## config.mk

```make
export PLATFORM = ihp-sg13g2
export DESIGN_NAME = ad_tp_mc
export DESIGN_NICKNAME = d
export VERILOG_FILES = /design/src/rtl/ad_tp_pkg.sv /design/src/rtl/ad_tp_chan.sv /design/src/rtl/ad_tp_mc.sv
export SDC_FILE = /design/constraint.sdc
export NUM_CORES = 1
export LEC_CHECK = 0
export BUFFER_PORTS_ARGS = -buffer_cell sg13g2_buf_2
export CAP_MARGIN = 40
export CORE_ASPECT_RATIO = 0.6
export CORE_MARGIN = 18
export CORE_UTILIZATION = 40
export CTS_CLUSTER_DIAMETER = 60
export DETAILED_ROUTE_END_ITERATION = 7
export PLACE_DENSITY = 0.59
export SLEW_MARGIN = 20
export SYNTH_ARGS = -nofsm -noshare
export SYNTH_HDL_FRONTEND = slang
export SYNTH_SLANG_ARGS = --single-unit
```

## constraint.sdc

```tcl
create_clock -name clk_sys -period 2.9 [get_ports clk_sys]
set_input_delay 0.58 -clock clk_sys [delete_from_list [all_inputs] [get_ports clk_sys]]
set_output_delay 0.58 -clock clk_sys [all_outputs]
set_load 0.01 [all_outputs]
```

## src/rtl/ad_tp_pkg.sv

```systemverilog
// Shared constants for the multi-channel AD test-pattern source.
package ad_tp_pkg;

    localparam logic [7:0] TP_ID   = 8'd1;
    localparam logic [7:0] TP_RAMP = 8'd2;
    localparam logic [7:0] TP_FIX  = 8'd3;
    localparam logic [7:0] TP_PRBS = 8'd4;
    localparam logic [7:0] TP_TOG  = 8'd5;

    localparam int unsigned LFSR_W      = 23;
    localparam int unsigned LFSR_TAP_HI = 22;
    localparam int unsigned LFSR_TAP_LO = 17;

    localparam logic [7:0] TP_IDLE_BYTE = 8'h55;

    localparam int unsigned TP_CNT_W = 16;

endpackage

```

## src/rtl/ad_tp_chan.sv

```systemverilog
// Per-channel pattern generator: owns the PRBS23 LFSR and forms the channel value.
module ad_tp_chan
    import ad_tp_pkg::*;
#(
    parameter int unsigned DW  = 24,
    parameter int unsigned NCH = 4
) (
    input  logic              clk_sys,
    input  logic              rst_n,
    input  logic              restart,
    input  logic              adv,
    input  logic [7:0]        mode,
    input  logic [1:0]        id_grp,
    input  logic [3:0]        ch_idx,
    input  logic [LFSR_W-1:0] seed_base,
    input  logic [DW-1:0]     ramp,
    input  logic [7:0]        ch_ofs,
    input  logic [DW-1:0]     fix,
    input  logic              tog,
    output logic [DW-1:0]     val_c
);

    logic [LFSR_W-1:0] lfsr_q;
    logic [LFSR_W-1:0] lfsr_d;
    logic [LFSR_W-1:0] seed_c;
    logic [3:0]        id_nib_c;

    // Seed depends on channel so channels are decorrelated; all-zero would lock up.
    always_comb begin
        seed_c = seed_base ^ LFSR_W'(ch_idx + 4'd1);
        if (seed_c == '0) begin
            seed_c = LFSR_W'(1);
        end
    end

    // LFSR next state: reseed on restart, step once per processed tick.
    always_comb begin
        lfsr_d = lfsr_q;
        if (restart) begin
            lfsr_d = seed_c;
        end else if (adv) begin
            lfsr_d = {lfsr_q[LFSR_W-2:0], lfsr_q[LFSR_TAP_HI] ^ lfsr_q[LFSR_TAP_LO]};
        end
    end

    // LFSR state register.
    always_ff @(posedge clk_sys or negedge rst_n) begin
        if (!rst_n) begin
            lfsr_q <= LFSR_W'(1);
        end else begin
            lfsr_q <= lfsr_d;
        end
    end

    // Channel value for the selected mode.
    always_comb begin
        id_nib_c = ({2'b00, id_grp} * 4'(NCH)) + ch_idx + 4'd1;
        val_c    = DW'({(DW / 8 + 1){TP_IDLE_BYTE}});
        case (mode)
            TP_ID:   val_c = DW'({(DW / 4 + 1){id_nib_c}});
            TP_RAMP: val_c = ramp + DW'(12'(ch_idx) * 12'(ch_ofs));
            TP_FIX:  val_c = fix;
            TP_PRBS: val_c = DW'(lfsr_q);
            TP_TOG:  val_c = tog ? ~fix : fix;
            default: val_c = DW'({(DW / 8 + 1){TP_IDLE_BYTE}});
        endcase
    end

endmodule

```

## src/rtl/ad_tp_mc.sv

```systemverilog
// Multi-channel test-pattern source: shared timebase, ramp/toggle state and
// valid/ready output stage feeding NCH per-channel generators.
module ad_tp_mc
    import ad_tp_pkg::*;
#(
    parameter int unsigned DW  = 24,
    parameter int unsigned NCH = 4,
    parameter int unsigned PW  = 24
) (
    input  logic                clk_sys,
    input  logic                rst_n,
    input  logic [5:0]          mod_id,
    input  logic                cfg_en,
    input  logic [7:0]          cfg_mode,
    input  logic [PW-1:0]       cfg_period,
    input  logic [DW-1:0]       cfg_base,
    input  logic [7:0]          cfg_step,
    input  logic [DW-1:0]       cfg_limit,
    input  logic [7:0]          cfg_ch_ofs,
    input  logic [DW-1:0]       cfg_fix,
    input  logic                cfg_ovf_clr,
    output logic [NCH*DW-1:0]   tp_data,
    output logic                tp_vld,
    input  logic                tp_rdy,
    output logic                tp_ovf,
    output logic [TP_CNT_W-1:0] tp_cnt
);

    localparam int unsigned RW = DW + 1;

    logic [7:0]          sh_mode_q,   sh_mode_d;
    logic [PW-1:0]       sh_per_q,    sh_per_d;
    logic [DW-1:0]       sh_base_q,   sh_base_d;
    logic [7:0]          sh_step_q,   sh_step_d;
    logic [DW-1:0]       sh_limit_q,  sh_limit_d;
    logic [7:0]          sh_ofs_q,    sh_ofs_d;
    logic                restart_q,   restart_d;
    logic [PW-1:0]       cnt_q,       cnt_d;
    logic                tick_q,      tick_d;
    logic [DW-1:0]       ramp_q,      ramp_d;
    logic                tog_q,       tog_d;
    logic [NCH*DW-1:0]   data_q,      data_d;
    logic                vld_q,       vld_d;
    logic                ovf_q,       ovf_d;
    logic [TP_CNT_W-1:0] tcnt_q,      tcnt_d;

    logic                restart_c;
    logic [PW-1:0]       per_c;
    logic                adv_c;
    logic                free_c;
    logic [RW-1:0]       ramp_nxt_c;
    logic [NCH*DW-1:0]   pat_c;
    logic [LFSR_W-1:0]   seed_base_c;
    logic                unused_mod_id;

    assign unused_mod_id = ^mod_id[5:2];
    assign seed_base_c   = LFSR_W'(cfg_base);

    // Restart detection, effective period and tick qualification.
    always_comb begin
        restart_c = restart_q
                  | (cfg_mode   != sh_mode_q)
                  | (cfg_period != sh_per_q)
                  | (cfg_base   != sh_base_q)
                  | (cfg_step   != sh_step_q)
                  | (cfg_limit  != sh_limit_q)
                  | (cfg_ch_ofs != sh_ofs_q);
        per_c      = (cfg_period < PW'(2)) ? PW'(2) : cfg_period;
        adv_c      = tick_q & ~restart_c;
        free_c     = ~vld_q | tp_rdy;
        ramp_nxt_c = {1'b0, ramp_q} + RW'(cfg_step);
    end

    // Next state: timebase, shared pattern state and output handshake.
    always_comb begin
        sh_mode_d  = cfg_mode;
        sh_per_d   = cfg_period;
        sh_base_d  = cfg_base;
        sh_step_d  = cfg_step;
        sh_limit_d = cfg_limit;
        sh_ofs_d   = cfg_ch_ofs;
        restart_d  = 1'b0;
        cnt_d      = cnt_q;
        tick_d     = 1'b0;
        ramp_d     = ramp_q;
        tog_d      = tog_q;
        data_d     = data_q;
        vld_d      = vld_q;
        ovf_d      = ovf_q;
        tcnt_d     = tcnt_q;

        if (restart_c || !cfg_en) begin
            cnt_d = '0;
        end else if (cnt_q >= per_c - PW'(1)) begin
            cnt_d  = '0;
            tick_d = 1'b1;
        end else begin
            cnt_d = cnt_q + PW'(1);
        end

        if (restart_c) begin
            ramp_d = cfg_base;
            tog_d  = 1'b0;
        end else if (adv_c) begin
            tog_d = ~tog_q;
            if (ramp_nxt_c[DW] || ((cfg_limit != '0) && (ramp_nxt_c[DW-1:0] > cfg_limit))) begin
                ramp_d = cfg_base;
            end else begin
                ramp_d = ramp_nxt_c[DW-1:0];
            end
        end

        if (cfg_ovf_clr) begin
            ovf_d = 1'b0;
        end

        if (adv_c && free_c) begin
            data_d = pat_c;
            vld_d  = 1'b1;
            tcnt_d = tcnt_q + TP_CNT_W'(1);
        end else if (adv_c) begin
            ovf_d = 1'b1;
        end else if (vld_q && tp_rdy) begin
            vld_d = 1'b0;
        end
    end

    // State registers.
    always_ff @(posedge clk_sys or negedge rst_n) begin
        if (!rst_n) begin
            sh_mode_q  <= '0;
            sh_per_q   <= '0;
            sh_base_q  <= '0;
            sh_step_q  <= '0;
            sh_limit_q <= '0;
            sh_ofs_q   <= '0;
            restart_q  <= 1'b1;
            cnt_q      <= '0;
            tick_q     <= 1'b0;
            ramp_q     <= '0;
            tog_q      <= 1'b0;
            data_q     <= '0;
            vld_q      <= 1'b0;
            ovf_q      <= 1'b0;
            tcnt_q     <= '0;
        end else begin
            sh_mode_q  <= sh_mode_d;
            sh_per_q   <= sh_per_d;
            sh_base_q  <= sh_base_d;
            sh_step_q  <= sh_step_d;
            sh_limit_q <= sh_limit_d;
            sh_ofs_q   <= sh_ofs_d;
            restart_q  <= restart_d;
            cnt_q      <= cnt_d;
            tick_q     <= tick_d;
            ramp_q     <= ramp_d;
            tog_q      <= tog_d;
            data_q     <= data_d;
            vld_q      <= vld_d;
            ovf_q      <= ovf_d;
            tcnt_q     <= tcnt_d;
        end
    end

    // One generator per channel.
    for (genvar c = 0; c < NCH; c++) begin : g_ch
        ad_tp_chan #(
            .DW  (DW),
            .NCH (NCH)
        ) u_chan (
            .clk_sys   (clk_sys),
            .rst_n     (rst_n),
            .restart   (restart_c),
            .adv       (adv_c),
            .mode      (cfg_mode),
            .id_grp    (mod_id[1:0]),
            .ch_idx    (4'(c)),
            .seed_base (seed_base_c),
            .ramp      (ramp_q),
            .ch_ofs    (cfg_ch_ofs),
            .fix       (cfg_fix),
            .tog       (tog_q),
            .val_c     (pat_c[c*DW +: DW])
        );
    end

    assign tp_data = data_q;
    assign tp_vld  = vld_q;
    assign tp_ovf  = ovf_q;
    assign tp_cnt  = tcnt_q;

endmodule

```

==> results of run 1 <==
-- worst paths after layout --
| kind | end | cells past startpoint |
|---|---|---|
| worst max-delay path | ramp_q[10] | 19 |
| worst min-delay path | tp_cnt[15] | 1 |
| worst max register to register | ramp_q[10] | 15 |
| worst min register to register | tp_cnt[15] | 1 |
| max in group asynchronous | g_ch[0].u_chan.lfsr_q[3] | 5 |
| min in group asynchronous | ramp_q[21] | 1 |
-- repair_timing --
item	4_1_cts	5_1_grt
setup buffers	4	25
gates resized for setup	2	32
setup endpoints to repair	14	45
pin swaps	4	35
-- synthesized netlist by cell type, types with 12 or more instances --
cell / n / area [um2]
a21o_1: 41 / 521
inv_1: 163 / 887
and4_1: 17 / 247
buf_4: 40 / 581
nand4_1: 55 / 599
nand2b_1: 132 / 1200
or3_1: 17 / 216
a22oi_1: 66 / 716
xnor2_1: 169 / 2450
nor4_2: 12 / 261
and2_1: 43 / 390
buf_1: 187 / 1360
nor2_1: 204 / 1480
nor3_1: 32 / 290
mux2_1: 27 / 490
buf_2: 85 / 771
nand3_1: 87 / 789
nor2b_1: 44 / 399
dfrbpq_1: 353 / 17300
or2_1: 24 / 218
nand2_1: 199 / 1440
xor2_1: 60 / 871
buf_8: 14 / 330
o21ai_1: 230 / 2090
a21oi_1: 286 / 2590
or4_1: 20 / 290
nand3b_1: 18 / 229
a221oi_1: 81 / 1180
and3_1: 15 / 191
nor4_1: 34 / 370
-- flip-flops by register name (all words and copies together) (netlist names), 16 cells and up --
signal              count
g_ch.u_chan.lfsr_q     92
cnt_q                  24
tp_cnt                 16
sh_limit_q             24
sh_per_q               24
sh_base_q              24
tp_data                96
ramp_q                 24
-- final cells by class --
class	count	area, um2	area share (%)
clock buffer	70	3130	6.36
clock inverter	11	85.3	0.173
inverter	165	904	1.84
multi-input combinational	1936	19900	40.5
sequential	353	17300	35.1
tie	1	7.26	0.0147
timing repair buffer	906	7870	16.0
-- placed cells by master (no fill, tap or decap), types with 60 or more instances in the layout --
cell      instances
a21oi_1         281
nand2b_1        132
o21ai_1         230
nor2_1          203
nand2_1         196
xnor2_1         169
buf_16           72
buf_1           544
xor2_1           60
a221oi_1         81
inv_1           165
nand3_1          87
dfrbpq_1        350
buf_2           310
a22oi_1          66
-- power by group through the flow --
| stage | sequential [mW] | clock (mW) | combinational [mW] |
|---|---|---|---|
| after floorplan | 6.63 | 0 | 0.672 |
| after global placement | 6.66 | 0 | 1.12 |
| after detailed placement | 6.67 | 0 | 1.14 |
| after CTS | 6.62 | 5.17 | 1.15 |
| after global routing | 6.63 | 5.37 | 1.29 |
| final | 6.63 | 5.18 | 1.20 |
-- critical path, delay by kind of cell --
kind	cells	cell delay, ns
AOI/OAI and AO/OA	6	0.82
buffers and inverters	6	0.67
muxes	1	0.13
and+or+nand+nor	6	0.79
-- layer usage --
metal   part of all wire (%)  track usage (%)
Metal2                    44             25.0
Metal3                    51             22.4
Metal4                   3.5            0.184
Metal5                  0.65            0.322
-- through the flow --
stage	hold slack (ns)	setup TNS, ns	power [mW]	worst slack [ns]
4_1_cts	0.279	0	12.9	0.0161
6_report	0.275	0	13.0	0.0388
3_5_place_dp	0.272	-12.42	7.81	-0.382
5_1_grt	0.292	-0.0399	13.3	-0.0102
3_3_place_gp	0.270	-8.15	7.78	-0.347
2_1_floorplan	0.286	0	7.30	0.00270
-- logic make-up (layout without fill, tap and decap cells) --
logic type             after synthesis  after routing
AO/OA/AOI/OAI                      713            713
flip-flops                         353            353
XOR/XNOR                           229            229
buffers and inverters              493           1152
AND/OR/NAND/NOR                    967            967
other                                1              1
multiplexers                        27             27
==> impl_metrics.ini, run 1 <==
[run_status]
status = finished clean

[global_route]
grt_overflow = 0
grt_pass1_wl_um = 175000
antenna_found_initial = 0
grt_use_total_pct = 11.9
grt_start_max_net_pins = 9
grt_pass1_vias = 22940

[cts]
cts.clk_slew.worst_paths_ns = 0.03
cts.path.max_buffers = 3
holdBufCountCts = 0
cts_buffers = 59
cts-root-buf = buf_16
clock-sinks = 353
cts_max_level = 3
cts_tree = built
clkLatencyLatePin_ns = 0.30

[routing]
via_count = 22448
firstDrtPassIters = 5
vias_per_cell = 6.52
drtIter0Drc = 1683
drc = 0
wl_metal2_um = 53700
wl_per_cell_um = 35.1
wl_um = 121000
wl_metal3_um = 62200
postRouteAntennaNets = 0
wl_metal4_um = 4260

[logic_synthesis]
synth_ff_type = dfrbpq_1
yosysWarnings = 1
ys_types = 39
synth.net_count = 2914
synth-xor-area-share_pct = 8.07
syn_area_um2 = 41200
synth-compound-area-share_pct = 17.5
syn_avg_cell_area_um2 = 14.8
synth_comb_area_leader = simple AND/OR/NAND/NOR gates
synth-simple-area-share_pct = 21.4
seq_area_frac_synth_pct = 42.0
synthCells = 2783
yosys_register_bits = 353
synthMuxAreaShare_pct = 1.19

[place]
gp_congestion = 0.555
hpwl_um = 100000
dpl-instance-area_um2 = 45600
io_buffers = 240
dp_cells = 3334

[worst_setup_path]
crit_path_cell_trace = buf_16 -> a22oi_1 -> nand4_1 -> buf_4 -> a221oi_1 -> buf_8 -> nor3_2 -> buf_1 -> o21ai_1 -> and4_1 -> nand4_1 -> or4_1 -> a221oi_1 -> buf_2 -> nor2b_2 -> a21o_2 -> buf_8 -> mux2_1 -> a22oi_1
crit_arrival_ns = 3.01
path_class = input port to flop
crit_start = cfg_step[3]
end_kind = flop
cp_slowest_stage_delay_ns = 0.24
r2r_setup_slack_ns = 0.11
worstPathMaxFanout = 8
slowest_stage = or4_1
r2r_start = ramp_q[13]
required_ns = 3.05
setup.worst_path.start_class = input port

[finish]
utilization_pct = 48.4
area_growth_pct = 19.6
fin_area_um2 = 49200
diodes = 0
finalNetCount = 3553
layout-drive-gt1-share_pct = 14.4
fill_cells = 6031
final_cells = 3442

[timing]
drv_fanout = 0
max_freq_mhz = 350
hold_violations = 0
tightestPinTransition_ns = 0.573
period_share_pct = 98.7
maxSlewHeadroom_pct = 77.1
skew_ns = 0.0129
setup_violations = 0
period_needed_ns = 2.86
drv_slew = 0

[power]
comb_power_share_pct = 9.2
power.leakage_nw = 3560
max-vdd-ir-drop_mv = 5.96
swShare_pct = 19.2
clock_power_share_pct = 39.8
p_sw_mw = 2.50
p_int_mw = 10.5
seqPwrFrac_pct = 51.0
p_per_area_nw_per_um2 = 264

[die]
dieArea_um2 = 128000
start_util_pct = 40.5
core-area_um2 = 102000
fp.dieH_um = 285
rows = 65
ioPinCount = 245
tap-cell-count = 0
die_w_um = 450

[min_path]
worstHoldPathType = flop to flop
min_from = tp_cnt[15]

[run]
drv_cap = 0
Power figures use the tool's default switching activity.
==> run 2: changes to the inputs <==
- PLACE_DENSITY: 0.59 -> 0.56
- clock period: 2.9 -> 3.6 ns (I/O delays scaled with it)
==> impl_metrics.ini, run 2 (synthesis results as in run 1) <==
[finish]
finalNetCount = 3228
largest_reg_flops = 96
layout-drive-gt1-share_pct = 12.6
area_growth_pct = 12.1
final_common_cell = dfrbpq_1
mostFrequentLayoutCells = dfrbpq_1, buf_1, a21oi_1
fill_cells = 6135
diodes = 0

[global_route]
antenna_found_initial = 0
grt_use_total_pct = 11.8
grt_start_max_net_pins = 9
grt_pass1_vias = 21708
grt_pass1_wl_um = 171000
grt_overflow = 0

[timing]
drv_fanout = 0
period_needed_ns = 3.55
skew_ns = 0.0123
period_share_pct = 98.7
tightestPinTransition_ns = 0.538
hold_slack_ns = 0.276
drv_slew = 0
hold_violations = 0
setup_violations = 0
max_freq_mhz = 282
maxSlewHeadroom_pct = 78.5
rsz0062_at_grt = false
worst_slack_ns = 0.0476

[routing]
wl_um = 119000
via_count = 21174
drtIter0Drc = 1309
drc = 0
wl_per_cell_um = 38.1
vias_per_cell = 6.79
firstDrtPassIters = 5
postRouteAntennaNets = 0

[power]
max-vdd-ir-drop_mv = 7.69
p_per_area_nw_per_um2 = 227
p_total_mw = 10.5
power.leakage_nw = 3720

[place]
hpwl_um = 97900
place_ws_ns = -0.141
io_buffers = 240
gp_congestion = 0.548

[worst_setup_path]
r2r_cells = 17
setup.worst_path.start_class = input port
crit_arrival_ns = 3.73
end_kind = flop
crit_buf_inv = 4
slowest_stage = a221oi_1
worstPathMaxFanout = 8
crit_top_cell = buf_2
cp_slowest_stage_delay_ns = 0.34
worst-path-stages = 17
crit_start = cfg_step[3]
required_ns = 3.78
path_class = input port to flop
crit_path_cell_trace = buf_2 -> a22oi_1 -> nand4_1 -> nand3_1 -> buf_2 -> nand2_1 -> o21ai_1 -> a21oi_2 -> or4_1 -> or4_1 -> a221oi_1 -> nor4_2 -> nor2_2 -> buf_2 -> buf_2 -> a22oi_1 -> nor2b_1
cpLargestDelayFamily = simple AND/OR/NAND/NOR gates
r2r_start = ramp_q[1]
r2r_setup_slack_ns = 0.22

[die]
start_util_pct = 40.5
core-area_um2 = 102000
rows = 65
fp.dieH_um = 285
ioPinCount = 245
tap-cell-count = 0
dieArea_um2 = 128000
die_w_um = 450

[cts]
cts_max_level = 3
cts.clk_slew.worst_paths_ns = 0.03
cts_tree = built
clkLatencyLatePin_ns = 0.30
holdBufCountCts = 0
clock-sinks = 353
postCtsSetupBuffers = 0
cts-root-buf = buf_16
cts_buffers = 60
cts.path.max_buffers = 3
ctsResizeCount = 0

[run_status]
status = finished clean

[min_path]
worstHoldPathType = flop to flop
whs_path_depth = 1
min_from = tp_cnt[15]

[run]
drv_cap = 0
[run 2: cell types whose count changed in the layout (fill, tap and decap cells not counted), sizes merged]
| cell | change |
|---|---|
| buf | -323 |
| inv | -1 |
[run 2: through the flow]
stage | util [%] | setup TNS (ns) | std cells | cell area (um2)
2_1_floorplan | - | 0 | 2783 | 41200
3_3_place_gp | 42.2 | -0.808 | 3035 | 42900
3_5_place_dp | 42.2 | -1.53 | 3035 | 42900
4_1_cts | 45.4 | 0 | 3118 | 46200
5_1_grt | 45.4 | 0 | 3118 | 46200
6_report | 45.4 | 0 | 3118 | 46200
[run 2: area by class of cell]
type	instances	area, um2	share of cell area (%)
Clock buffer	73	3250	7.03
Clock inverter	10	70.8	0.153
Inverter	165	902	1.95
Multi-Input combinational cell	1936	19800	43.0
Sequential cell	353	17300	37.5
Tie cell	1	7.26	0.0157
Timing Repair Buffer	580	4810	10.4
[run 2: path summary, 6_finish.rpt]
| path | to |
|---|---|
| max | ramp_q[1] |
| min | tp_cnt[15] |
| max reg2reg | ramp_q[1] |
| min reg2reg | tp_cnt[15] |
| max in group asynchronous | tp_data[0] |
| min in group asynchronous | g_ch[1].u_chan.lfsr_q[18] |
[run 2: worst register-to-register path: stages, from the launching register on]
cell and delay (ns):
dfrbpq_1 0.22, buf_1 0.14, a22oi_1 0.10, nand4_1 0.30, nand3_1 0.26, buf_2 0.18, nand2_1 0.17, o21ai_1 0.27
a21oi_2 0.12, or4_1 0.20, or4_1 0.23, a221oi_1 0.34, nor4_2 0.16, nor2_2 0.09, buf_2 0.16, buf_2 0.16
a22oi_1 0.07, nor2b_1 0.08
[run 2: power by group]
group          total [mW]  switching (mW)  internal [mW]
clock network        4.30            1.40           2.90
logic               0.861           0.553          0.308
registers            5.34          0.0626           5.27
[run 2: metal layers]
metal,global-route usage (%),wire [um],vias up
Metal4,0.345,4380,46
Metal2,24.0,51100,10066
Metal3,22.4,62300,688
Metal5,0.330,1080,-
Metal1,-,-,10374
==> run 3: changes to the inputs <==
- RECOVER_POWER: not set -> 50
==> impl_metrics.ini, run 3 (synthesis results as in run 1) <==
[run_status]
status = finished clean

[global_route]
grt_pass1_wl_um = 171000
grt_start_max_net_pins = 9
grt_overflow = 0
antenna_found_initial = 0
grt_pass1_vias = 21708
grt_use_total_pct = 11.8

[cts]
cts_tree = built
cts.clk_slew.worst_paths_ns = 0.03
cts.path.max_buffers = 3
cts_buffers = 60
postCtsSetupBuffers = 0
clock-sinks = 353
ctsResizeCount = 0
clkLatencyLatePin_ns = 0.30
holdBufCountCts = 0
cts-root-buf = buf_16
cts_max_level = 3

[routing]
drtIter0Drc = 1319
firstDrtPassIters = 5
via_count = 21218
wl_per_cell_um = 38.1
vias_per_cell = 6.81
postRouteAntennaNets = 0
wl_um = 119000
drc = 0

[worst_setup_path]
cp_slowest_stage_delay_ns = 0.33
crit_arrival_ns = 3.74
crit_top_cell = buf_2
crit_path_cell_trace = buf_2 -> a22oi_1 -> nand4_1 -> nand3_1 -> buf_2 -> nand2_1 -> o21ai_1 -> a21oi_2 -> or4_1 -> or4_1 -> a221oi_1 -> nor4_2 -> nor2_2 -> buf_2 -> buf_2 -> a22oi_1 -> nor2b_1
worstPathMaxFanout = 8
path_class = input port to flop
crit_start = cfg_step[3]
r2r_start = ramp_q[1]
end_kind = flop
setup.worst_path.start_class = input port
slowest_stage = a221oi_1
required_ns = 3.77

[die]
core-area_um2 = 102000
ioPinCount = 245
tap-cell-count = 0
fp.dieH_um = 285
rows = 65
dieArea_um2 = 128000
die_w_um = 450
start_util_pct = 40.5

[timing]
hold_slack_ns = 0.276
drv_slew = 0
skew_ns = 0.0139
period_needed_ns = 3.56
hold_violations = 0
tns_ns = 0
maxSlewHeadroom_pct = 79.4
rsz0062_at_grt = false
setup_violations = 0
max_freq_mhz = 281
drv_fanout = 0
tightestPinTransition_ns = 0.515
period_share_pct = 99.0

[place]
gp_congestion = 0.548
io_buffers = 240
hpwl_um = 97900

[min_path]
worstHoldPathType = flop to flop
min_from = tp_cnt[15]

[finish]
layout-drive-gt1-share_pct = 5.81
diodes = 0
area_growth_pct = 11.2
largest_reg_flops = 96
finalNetCount = 3228
final_common_cell = buf_1
mostFrequentLayoutCells = buf_1, dfrbpq_1, a21oi_1

[power]
max-vdd-ir-drop_mv = 7.66
power.leakage_nw = 3720
p_total_mw = 10.5
p_per_area_nw_per_um2 = 229

[run]
drv_cap = 0
## run 3: cell count changes in the layout (fill, tap and decap cells not counted)
cell	delta
buf_1	+213
buf_2	-212
buf_4	-1
## run 3: through the flow
stage	setup slack, ns	instances	cell area [um2]	util, %
4_1_cts	0.210	3118	46200	45.4
3_3_place_gp	-0.104	3035	42900	42.2
5_1_grt	0.00179	3118	45800	45.0
3_5_place_dp	-0.141	3035	42900	42.2
2_1_floorplan	0.505	2783	41200	-
6_report	0.0354	3118	45800	45.0
## run 3: worst max-delay path: cells and delay by family
family / cells / cell delay (ns)
compound gates: 5 / 0.89
buf+inv: 4 / 0.61
simple gates: 8 / 1.49
## run 3: layout make-up
| class | count | area [um2] |
|---|---|---|
| clock buffers | 73 | 3250 |
| clock inverters | 10 | 70.8 |
| fillers | 6208 | 55900 |
| inverters | 165 | 902 |
| multi-input cells | 1936 | 19800 |
| flip-flops and latches | 353 | 17300 |
| tie cells | 1 | 7.26 |
| repair buffers | 580 | 4420 |
## run 3: power by group
group	internal, mW	total, mW	switching [mW]
logic	0.296	0.848	0.552
registers	5.27	5.34	0.0626
clock network	2.90	4.29	1.40
total	8.46	10.5	2.01
## run 3: metal layers
metal   GRT usage [%]  vias up  part of all wire, %  wire length (um)
Metal1              -    10364                    -                 -
Metal2           24.0    10080                   43             51300
Metal3           22.4      725                   52             62200
Metal4          0.345       49                  3.6              4280
Metal5          0.330        -                 0.90              1070
## run 3: final timing paths
| kind | to | slack (ns) | cells after the start |
|---|---|---|---|
| setup / recovery | ramp_q[1] | 0.04 | 17 |
| hold / removal | tp_cnt[15] | 0.28 | 1 |
| setup reg to reg | ramp_q[1] | 0.21 | 17 |
| hold reg to reg | tp_cnt[15] | 0.28 | 1 |
| max in group asynchronous | cnt_q[4] | 1.58 | 5 |
| min in group asynchronous | g_ch[1].u_chan.lfsr_q[18] | 1.09 | 2 |
